## src/rtl/iwrr_arbiter_ctrl_if.sv

```systemverilog
// ---------------------------------------------------------------------------
// iwrr_arbiter_ctrl_if
// Bundle of request, weight and grant handshake signals shared between the
// IWRR arbiter controller and its requesters / downstream resource.
//
// Signals:
//   req_i          request vector, bit i belongs to requester i
//   req_weight_i   packed weights, requester n in [n*P_WEIGHT_W +: P_WEIGHT_W]
//                  (ascending range, so requester 0 is the leftmost slice)
//   grant_valid_o  a grant is offered
//   grant_ready_i  downstream accepts the offered grant
//   grant_o        one-hot grant, zero when nothing is offered
//   grant_idx_o    binary index of grant_o
//   round_comp_o   one-cycle pulse when credits are reloaded
//
// Modports:
//   master  the arbiter (drives the grant side)
//   slave   requesters / downstream (drive requests, weights and ready)
// ---------------------------------------------------------------------------
interface iwrr_arbiter_ctrl_if #(
  parameter int P_REQUESTER_NUM = 3,
  parameter int P_WEIGHT_W      = 2,
  parameter int P_IDX_W         = $clog2(P_REQUESTER_NUM)
);

  logic [P_REQUESTER_NUM-1:0]            req_i;
  logic [0:P_REQUESTER_NUM*P_WEIGHT_W-1] req_weight_i;
  logic                                  grant_valid_o;
  logic                                  grant_ready_i;
  logic [P_REQUESTER_NUM-1:0]            grant_o;
  logic [P_IDX_W-1:0]                    grant_idx_o;
  logic                                  round_comp_o;

  modport master (
    input  req_i,
    input  req_weight_i,
    input  grant_ready_i,
    output grant_valid_o,
    output grant_o,
    output grant_idx_o,
    output round_comp_o
  );

  modport slave (
    output req_i,
    output req_weight_i,
    output grant_ready_i,
    input  grant_valid_o,
    input  grant_o,
    input  grant_idx_o,
    input  round_comp_o
  );

endinterface

```

## src/rtl/iwrr_arbiter_ctrl.sv

```systemverilog
// ---------------------------------------------------------------------------
// iwrr_arbiter_ctrl
// Interleaved weighted round-robin arbiter controller. Shares one downstream
// resource among P_REQUESTER_NUM requesters in proportion to their weights,
// issuing one registered one-hot grant at a time over a valid/ready
// handshake. Credits are reloaded from the weights when a round completes and
// round_comp_o pulses for that cycle.
//
// Ports:
//   clk   clock, rising edge
//   rst   asynchronous active-high reset
//   bus   iwrr_arbiter_ctrl_if.master (requests, weights, grant handshake)
//
// Build option:
//   IWRR_INTERLEAVE_EN  defined   : each requester is served at most once per
//                                   pass, grants interleave between requesters
//                       undefined : plain WRR, a requester keeps winning until
//                                   its credit runs out or its request drops
//
// state | meaning
// ------+---------------------------------------------------------------
// ARB   | choose a winner, start a new pass, reload credits, or idle
// HOLD  | grant offered and held stable until grant_ready_i accepts it
// ---------------------------------------------------------------------------
module iwrr_arbiter_ctrl #(
  parameter int P_REQUESTER_NUM = 3,
  parameter int P_WEIGHT_W      = 2,
  parameter int P_IDX_W         = $clog2(P_REQUESTER_NUM)
) (
  input logic                 clk,
  input logic                 rst,
  iwrr_arbiter_ctrl_if.master bus
);

  localparam int N = P_REQUESTER_NUM;

`ifdef IWRR_INTERLEAVE_EN
  // Search starts just past the last winner; reset pointer at N-1 so that
  // requester 0 is looked at first.
  localparam int                 SEARCH_OFS = 1;
  localparam logic [P_IDX_W-1:0] PTR_RST    = P_IDX_W'(N - 1);
`else
  // Search starts at the last winner itself so it can win back-to-back;
  // reset pointer at 0 so that requester 0 is looked at first.
  localparam int                 SEARCH_OFS = 0;
  localparam logic [P_IDX_W-1:0] PTR_RST    = '0;
`endif

  typedef enum logic {
    ST_ARB  = 1'b0,
    ST_HOLD = 1'b1
  } state_t;

  state_t state;
  state_t state_nxt;

  logic [P_WEIGHT_W-1:0] weight     [N];
  logic [P_WEIGHT_W-1:0] credit     [N];
  logic [P_WEIGHT_W-1:0] credit_nxt [N];
  logic [P_IDX_W-1:0]    ptr;
  logic [P_IDX_W-1:0]    ptr_nxt;
  logic [N-1:0]          grant;
  logic [N-1:0]          grant_nxt;
  logic [P_IDX_W-1:0]    grant_idx;
  logic [P_IDX_W-1:0]    grant_idx_nxt;
  logic                  grant_valid;
  logic                  grant_valid_nxt;
  logic                  round_comp;
  logic                  round_comp_nxt;

  logic [N-1:0]          pending;
  logic [N-1:0]          eligible;
  logic                  win_found;
  logic [P_IDX_W-1:0]    win_idx;
  logic [P_IDX_W-1:0]    search_pos;
  logic                  accept;

`ifdef IWRR_INTERLEAVE_EN
  logic [N-1:0]          served;
  logic [N-1:0]          served_nxt;
`endif

  assign accept = grant_valid & bus.grant_ready_i;

  always_comb begin
    for (int i = 0; i < N; i++) begin
      weight[i]  = bus.req_weight_i[i*P_WEIGHT_W +: P_WEIGHT_W];
      pending[i] = bus.req_i[i] & (credit[i] != '0);
    end
  end

`ifdef IWRR_INTERLEAVE_EN
  assign eligible = pending & ~served;
`else
  assign eligible = pending;
`endif

  // First eligible requester walking upward from ptr+SEARCH_OFS, modulo N.
  always_comb begin
    win_found  = 1'b0;
    win_idx    = '0;
    search_pos = '0;
    for (int k = 0; k < N; k++) begin
      search_pos = P_IDX_W'((int'(ptr) + SEARCH_OFS + k) % N);
      if (!win_found && eligible[search_pos]) begin
        win_found = 1'b1;
        win_idx   = search_pos;
      end
    end
  end

  always_ff @(posedge clk or posedge rst) begin
    if (rst) begin
      state <= ST_ARB;
    end else begin
      state <= state_nxt;
    end
  end

  always_comb begin
    state_nxt = state;
    case (state)
      ST_ARB:  if (win_found) state_nxt = ST_HOLD;
      ST_HOLD: if (accept)    state_nxt = ST_ARB;
      default: state_nxt = ST_ARB;
    endcase
  end

  always_comb begin
    credit_nxt      = credit;
    ptr_nxt         = ptr;
    grant_nxt       = grant;
    grant_idx_nxt   = grant_idx;
    grant_valid_nxt = grant_valid;
    round_comp_nxt  = 1'b0;
`ifdef IWRR_INTERLEAVE_EN
    served_nxt      = served;
`endif
    case (state)
      ST_ARB: begin
        if (win_found) begin
          grant_valid_nxt = 1'b1;
          grant_idx_nxt   = win_idx;
          for (int i = 0; i < N; i++) begin
            grant_nxt[i] = (win_idx == P_IDX_W'(i));
          end
`ifdef IWRR_INTERLEAVE_EN
        end else if (pending != '0) begin
          // Everyone with credit left has been served this pass.
          served_nxt = '0;
`endif
        end else if (bus.req_i != '0) begin
          // Requests present but no credit anywhere: the round is complete.
          for (int i = 0; i < N; i++) begin
            credit_nxt[i] = weight[i];
          end
`ifdef IWRR_INTERLEAVE_EN
          served_nxt     = '0;
`endif
          round_comp_nxt = 1'b1;
        end
      end
      ST_HOLD: begin
        if (accept) begin
          for (int i = 0; i < N; i++) begin
            if (grant[i] && (credit[i] != '0)) begin
              credit_nxt[i] = credit[i] - P_WEIGHT_W'(1);
            end
          end
`ifdef IWRR_INTERLEAVE_EN
          served_nxt      = served | grant;
`endif
          ptr_nxt         = grant_idx;
          grant_valid_nxt = 1'b0;
          grant_nxt       = '0;
        end
      end
      default: begin
        grant_valid_nxt = 1'b0;
        grant_nxt       = '0;
      end
    endcase
  end

  always_ff @(posedge clk or posedge rst) begin
    if (rst) begin
      for (int i = 0; i < N; i++) begin
        credit[i] <= '0;
      end
      ptr         <= PTR_RST;
      grant       <= '0;
      grant_idx   <= '0;
      grant_valid <= 1'b0;
      round_comp  <= 1'b0;
`ifdef IWRR_INTERLEAVE_EN
      served      <= '0;
`endif
    end else begin
      credit      <= credit_nxt;
      ptr         <= ptr_nxt;
      grant       <= grant_nxt;
      grant_idx   <= grant_idx_nxt;
      grant_valid <= grant_valid_nxt;
      round_comp  <= round_comp_nxt;
`ifdef IWRR_INTERLEAVE_EN
      served      <= served_nxt;
`endif
    end
  end

  assign bus.grant_valid_o = grant_valid;
  assign bus.grant_o       = grant;
  assign bus.grant_idx_o   = grant_idx;
  assign bus.round_comp_o  = round_comp;

endmodule

```

## src/flat_wrapper.sv

```systemverilog
// flat-port wrapper written by rule: the top's interface ports become plain ports
module iwrr_arbiter_ctrl_flat 
#(
  parameter int P_REQUESTER_NUM = 3,
  parameter int P_WEIGHT_W      = 2,
  parameter int P_IDX_W         = $clog2(P_REQUESTER_NUM)
)
  (clk, rst, bus_req_i, bus_req_weight_i, bus_grant_ready_i, bus_grant_valid_o, bus_grant_o, bus_grant_idx_o, bus_round_comp_o);
  iwrr_arbiter_ctrl_if #(.P_REQUESTER_NUM(P_REQUESTER_NUM), .P_WEIGHT_W(P_WEIGHT_W), .P_IDX_W(P_IDX_W)) bus_i ();
  input logic clk;
  input logic rst;
  input wire logic [$bits(bus_i.req_i)-1:0] bus_req_i;
  input wire logic [$bits(bus_i.req_weight_i)-1:0] bus_req_weight_i;
  input wire logic [$bits(bus_i.grant_ready_i)-1:0] bus_grant_ready_i;
  output wire logic [$bits(bus_i.grant_valid_o)-1:0] bus_grant_valid_o;
  output wire logic [$bits(bus_i.grant_o)-1:0] bus_grant_o;
  output wire logic [$bits(bus_i.grant_idx_o)-1:0] bus_grant_idx_o;
  output wire logic [$bits(bus_i.round_comp_o)-1:0] bus_round_comp_o;
  assign bus_i.req_i = bus_req_i;
  assign bus_i.req_weight_i = bus_req_weight_i;
  assign bus_i.grant_ready_i = bus_grant_ready_i;
  assign bus_grant_valid_o = bus_i.grant_valid_o;
  assign bus_grant_o = bus_i.grant_o;
  assign bus_grant_idx_o = bus_i.grant_idx_o;
  assign bus_round_comp_o = bus_i.round_comp_o;
  iwrr_arbiter_ctrl #(.P_REQUESTER_NUM(P_REQUESTER_NUM), .P_WEIGHT_W(P_WEIGHT_W), .P_IDX_W(P_IDX_W)) u_core (.clk(clk), .rst(rst), .bus(bus_i));
endmodule
```

## config.mk

```make
export PLATFORM = asap7
export DESIGN_NAME = iwrr_arbiter_ctrl_flat
export DESIGN_NICKNAME = d
export VERILOG_FILES = /design/src/rtl/iwrr_arbiter_ctrl_if.sv /design/src/rtl/iwrr_arbiter_ctrl.sv /design/src/flat_wrapper.sv
export SDC_FILE = /design/constraint.sdc
export NUM_CORES = 1
export LEC_CHECK = 0
export ABC_AREA = 0
export BUFFER_PORTS_ARGS = -buffer_cell BUFx2_ASAP7_75t_R
export CAP_MARGIN = 20
export CORE_AREA = 1.2 1.2 6.7 6.9
export CORNER = WC
export DETAILED_ROUTE_END_ITERATION = 8
export DIE_AREA = 0 0 7.9 8.1
export PLACE_DENSITY = 0.71
export SETUP_SLACK_MARGIN = 50.0
export SLEW_MARGIN = 20
export SYNTH_ARGS = -nofsm -noshare
export SYNTH_HDL_FRONTEND = slang
export SYNTH_SLANG_ARGS = --single-unit
```

## constraint.sdc

```tcl
# times in ps, capacitances in fF
create_clock -name clk -period 520 [get_ports clk]
set_clock_uncertainty 10 [all_clocks]
set_input_delay 104 -clock clk [delete_from_list [all_inputs] [get_ports clk]]
set_output_delay 104 -clock clk [all_outputs]
set_load 3 [all_outputs]
```

==> flow_metrics.py, run 1 <==
metrics = {
    "clock_tree": {
        "path_clk_slew_ps": 45,
        "cts_root_buf": "BUFx2",
        "htreeDepth": 1,
        "cts_buffer_depth": 2,
        "cts_buffers": 3,
        "ctsResizeCount": 0,
        "cts.sinks": 16,
        "clkLatencyLatePin_ps": 65,
        "cts_tree": "built",
        "post-cts-setup-buffer-count": 0,
        "hold_buffers": 0,
    },
    "sta": {
        "finalHoldViolations": 0,
        "setup_viol": 0,
        "min_period_over_period_pct": 77.6,
        "max_freq_mhz": 2480,
        "grt_setup_unrepaired": "no",
        "setup_slack_ps": 117,
        "holdWs_ps": 56.1,
        "drv_slew": 0,
        "relSlewSlack_pct": 34.8,
        "period_needed_ps": 403,
        "tightest_slew_ps": 209,
        "tns_ps": 0,
    },
    "outcome": {
        "status": "completed",
    },
    "placement": {
        "dpl_cell_area_um2": 17.2,
        "routabilityCongestion": 0.458,
        "hpwl_um": 218,
        "numPortBuffers": 18,
        "dp_cells": 177,
        "place_ws_ps": 118,
    },
    "drt": {
        "drc": 0,
        "firstDrtPassIters": 2,
        "drtIter0Drc": 22,
        "wl_per_cell_um": 1.50,
        "routed_wl_um": 271,
        "avgViaCountPerCell": 5.87,
        "antenna_left": 0,
        "dr_total_vias": 1063,
    },
    "floorplanning": {
        "die_area_um2": 64.0,
        "die_y_um": 8.10,
        "start_util_pct": 48.5,
        "rows": 20,
        "fp.coreArea_um2": 29.5,
        "die_width_um": 7.90,
        "io_pins": 19,
    },
    "global_routing": {
        "grt_usage_pct": 5.56,
        "grt_max_degree": 17,
        "grt_overflow": 0,
        "grt_pass1_vias": 1029,
        "grt_first_pass_wirelength_um": 453,
    },
    "worst_setup_path": {
        "r2r_slack_ps": 117,
        "setup.worst_path.end_class": "flop",
        "critical_path.max_fanout": 9,
        "cp_slowest_cell": "DFFASRHQNx1",
        "worst-endpoint-required_ps": 554,
        "worstPathArrival_ps": 437,
        "start_kind": "flop",
        "cp_cell_sequence": "BUFx2, AO21x1, AND2x2, AND4x1, AO221x1",
        "cpPeakStageDelay_ps": 131,
        "critPathKind": "flop to flop",
    },
    "logic_synthesis": {
        "ys_ff_latch": 16,
        "ys_types": 31,
        "syn_area_per_cell_um2": 0.134,
        "syn_area_um2": 14.3,
        "ys_warn_count": 1,
        "yosysMostFrequentCell": "INVx1",
        "seq_area_frac_synth_pct": 42.4,
        "async_flop_share_pct": 100,
        "yosys-top-cells-count": "INVx1, DFFASRHQNx1, NAND2x1, OR3x1",
        "synth_top_area_share_pct": 42.4,
        "ys.flop_type": "DFFASRHQNx1",
        "synthTopCellsByArea": "DFFASRHQNx1, INVx1, NAND2x1",
        "yosysTopAreaCell": "DFFASRHQNx1",
        "synth_cells": 107,
    },
    "hold_path": {
        "worstHoldPathType": "input port to flop",
    },
    "final_layout": {
        "nets": 154,
        "diodes": 0,
        "drive_gt1_share_pct": 31.9,
        "design_area_um2": 17.6,
        "syn_to_final_growth_pct": 23.0,
        "instances_no_fill": 181,
    },
    "run": {
        "max_cap_viol_count": 0,
    },
    "pwr": {
        "vdd_drop_max_mv": 3.60,
        "p_leak_nw": 156,
        "powerDensity_nw_per_um2": 9250,
    },
}
path summary, 6_finish.rpt:
check	from	end	depth (start not counted)
setup / recovery	u_core.state	u_core.credit[3]	5
hold / removal	bus_req_weight_i[2]	u_core.credit[2]	3
setup reg to reg	u_core.state	u_core.credit[3]	5
hold reg to reg	u_core.bus.grant_idx_o[0]	u_core.bus.grant_idx_o[0]	1
max in group asynchronous	rst	u_core.bus.grant_valid_o	2
min in group asynchronous	rst	u_core.credit[2]	2
power by group:
part	switching, mW	leakage [nW]	internal, mW	total, mW
sequential	0.0138	38.7	0.0449	0.0588
clock	0.00897	6.13	0.00967	0.0186
combinational	0.0433	111	0.0417	0.0852
total	0.0661	156	0.0963	0.163
placed cells by master (no fill, tap or decap), types with 2 or more instances in the layout:
master	instances
AND4x1	3
AND2x2	5
NOR2x1	2
INVx1	18
BUFx2	23
DFFASRHQNx1	16
AO21x1	5
NAND2x1	8
OR4x1	2
AO32x1	2
OA21x2	4
AND4x2	2
OAI21x1	4
TIEHIx1	16
OR2x2	3
AOI21x1	3
AND3x1	4
OR3x1	8
stage by stage:
stage                     util, %  power, mW
after CTS                    59.7      0.163
after global routing         59.7      0.170
after detailed placement     58.3      0.145
after floorplan                 -      0.133
after global placement       58.3      0.144
final                        59.7      0.163
per-layer routing:
| layer | vias to the layer above | wire length (um) | global-route usage (%) |
|---|---|---|---|
| M1 | 414 | - | - |
| M2 | 575 | 99 | 12.1 |
| M3 | 59 | 133 | 10.7 |
| M4 | 15 | 25 | 2.27 |
| M5 | 0 | 12 | 2.32 |
| M6 | 0 | 0 | 0 |
| M7 | - | 0 | 0 |
worst max-delay path, delay by kind of cell (launching register included):
family / cells / cell delay (ps)
DFF: 1 / 131
and+or+nand+nor: 2 / 104
AOI/OAI and AO/OA: 2 / 78
buffers and inverters: 1 / 58
registers in the layout, summed over array words and instances (netlist names):
name	cells
u_core.state	1
u_core.ptr	2
u_core.credit	6
u_core.bus.grant_o	3
u_core.bus.round_comp_o	1
u_core.bus.grant_valid_o	1
u_core.bus.grant_idx_o	2
area by class of cell:
| class | count | area [um^2] |
|---|---|---|
| fill | 170 | 11.9 |
| multi-input combinational | 67 | 7.00 |
| sequential | 16 | 6.07 |
| tap | 40 | 1.17 |
| clock buffer | 4 | 0.394 |
| inverter | 18 | 0.787 |
| timing repair buffer | 20 | 1.46 |
| tie | 16 | 0.700 |
cell families (layout without fill, tap and decap cells):
logic type             count (synthesis)  in the layout  synth area share, %
AO/OA/AOI/OAI                         24             24                 19.5
buffers and inverters                 23             42                 8.27
AND/OR/NAND/NOR                       42             42                 28.4
XOR/XNOR                               1              1                 1.12
flip-flops                            16             16                 42.4
other                                  1             16                0.306
(Power assumes the default switching activity.)
==> run 2, diff against run 1 <==
==> constraint.sdc (replaced) <==
# times in ps, capacitances in fF
create_clock -name clk -period 390 [get_ports clk]
set_clock_uncertainty 10 [all_clocks]
set_input_delay 78 -clock clk [delete_from_list [all_inputs] [get_ports clk]]
set_output_delay 78 -clock clk [all_outputs]
set_load 3 [all_outputs]
==> run 2 against run 1 <==
Effect of this change:
- clock power up 36%
- die area unchanged
- maximum frequency up 13%
- total power up 54%
- sequential cell count unchanged
- worst hold slack worse by 25 ps
- critical path type unchanged
- critical path depth unchanged
- combinational power up 78%
==> flow_metrics.py, run 2 (same netlist as run 1, synthesis figures left out) <==
metrics = {
    "global_routing": {
        "grt_overflow": 0,
        "grtUsagem2_pct": 12.8,
        "busiest_layer": "M2",
        "grt_pass1_vias": 1076,
        "grt_first_pass_wirelength_um": 476,
        "use_m3_pct": 11.6,
        "grt_usage_pct": 5.92,
        "gr-usage-m4_pct": 2.27,
        "grt_max_degree": 17,
    },
    "sta": {
        "relSlewSlack_pct": 35.7,
        "period_needed_ps": 357,
        "drv_slew": 0,
        "finalHoldViolations": 0,
        "tightest_slew_ps": 206,
        "setup_viol": 0,
        "min_period_over_period_pct": 91.6,
        "setup_slack_ps": 32.8,
        "tns_ps": 0,
        "grt_setup_unrepaired": "yes",
        "max_freq_mhz": 2800,
    },
    "floorplanning": {
        "io_pins": 19,
        "die_y_um": 8.10,
        "die_area_um2": 64.0,
        "die_width_um": 7.90,
        "fp.coreArea_um2": 29.5,
        "start_util_pct": 48.5,
        "rows": 20,
    },
    "placement": {
        "hpwl_um": 224,
        "numPortBuffers": 18,
        "routabilityCongestion": 0.452,
        "place_ws_ps": 16.5,
    },
    "worst_setup_path": {
        "setup.worst_path.end_class": "flop",
        "cp_slowest_cell": "DFFASRHQNx1",
        "worst-endpoint-required_ps": 424,
        "cp_cell_sequence": "NAND2x1, AO222x2, OR2x2, AO21x1, AO221x1",
        "cpPeakStageDelay_ps": 104,
        "critPathKind": "flop to flop",
        "worstPathArrival_ps": 391,
        "critical_path.max_fanout": 7,
        "start_kind": "flop",
    },
    "clock_tree": {
        "cts_buffers": 3,
        "htreeDepth": 1,
        "cts_buffer_depth": 2,
        "clkLatencyLatePin_ps": 67,
        "cts.sinks": 16,
        "cts_tree": "built",
        "cts_root_buf": "BUFx2",
        "path_clk_slew_ps": 43,
    },
    "drt": {
        "drc": 0,
        "avgViaCountPerCell": 5.88,
        "drtIter0Drc": 24,
        "antenna_left": 0,
        "routed_wl_um": 294,
        "dr_total_vias": 1182,
        "wl_per_cell_um": 1.46,
        "firstDrtPassIters": 2,
    },
    "final_layout": {
        "mostFrequentLayoutCells": "BUFx2, DFFASRHQNx1, TIEHIx1, INVx1",
        "diodes": 0,
        "top_register": "u_core.credit",
        "drive_gt1_share_pct": 43.5,
        "fin_util_pct": 66.3,
        "final_common_cell": "BUFx2",
        "syn_to_final_growth_pct": 36.6,
        "largest_reg_flops": 6,
        "nets": 174,
    },
    "pwr": {
        "vdd_drop_max_mv": 7.34,
        "powerDensity_nw_per_um2": 12800,
        "p_leak_nw": 196,
    },
    "run": {
        "max_cap_viol_count": 0,
    },
    "outcome": {
        "status": "completed",
    },
    "hold_path": {
        "worstHoldPathType": "input port to flop",
    },
}
[run 2: cell types whose count changed in the layout (fill, tap and decap cells not counted), moves of 3 or more]
cell / change
INVx1: -3
INVx2: +3
BUFx2: +13
BUFx3: +4
[run 2: final timing paths]
path	from	to	slack (ps)	cells after the start
worst min register to register	u_core.bus.grant_o[2]	u_core.bus.grant_o[2]	87	1
worst max-delay path	u_core.credit[5]	u_core.credit[3]	33	5
max in group asynchronous	rst	u_core.credit[4]	277	2
worst max register to register	u_core.credit[5]	u_core.credit[3]	33	5
worst min-delay path	bus_req_weight_i[2]	u_core.credit[2]	31	3
min in group asynchronous	rst	u_core.state	44	2
[run 2: repair_timing]
action,in CTS,in global routing
hold buffers,0,0
gates resized for setup,4,5
cloned,0,1
pin swaps,10,4
setup buffers,10,5
setup endpoints to repair,11,17
[run 2: layout make-up]
class / count / area, um^2
sequential: 16 / 6.07
multi-input combinational: 67 / 7.09
fill: 153 / 9.93
timing repair buffer: 40 / 3.28
inverter: 18 / 0.831
clock buffer: 4 / 0.394
tie: 16 / 0.700
tap: 40 / 1.17
[run 2: critical path, delay by kind of cell, from the launching register on]
kind	cells	cell delay, ps
flops	1	104
simple gates	2	79
compound gates	3	143
[run 2: metal layers]
| metal | share of wire (%) | wire length (um) |
|---|---|---|
| M2 | 34 | 101 |
| M3 | 51 | 150 |
| M4 | 10 | 30 |
| M5 | 3.7 | 11 |
| M6 | 0 | 0 |
| M7 | 0 | 0 |
[run 2: stage by stage]
stage | power, mW | hold WS (ps) | cell area (um^2) | cells
final | 0.251 | 30.6 | 19.5 | 201
after global routing | 0.261 | 27.3 | 19.5 | 201
after CTS | 0.241 | 30.1 | 19.0 | 195
after detailed placement | 0.200 | 74.1 | 17.6 | 181
after global placement | 0.199 | 72.0 | 17.6 | 181
after floorplan | 0.180 | 69.1 | 15.0 | 122
[run 2: where the power goes]
| part | switching, mW | total (mW) | internal, mW |
|---|---|---|---|
| clock network | 0.0124 | 0.0253 | 0.0129 |
| registers | 0.0135 | 0.0734 | 0.0599 |
| logic | 0.0717 | 0.152 | 0.0803 |
| total | 0.0975 | 0.251 | 0.153 |
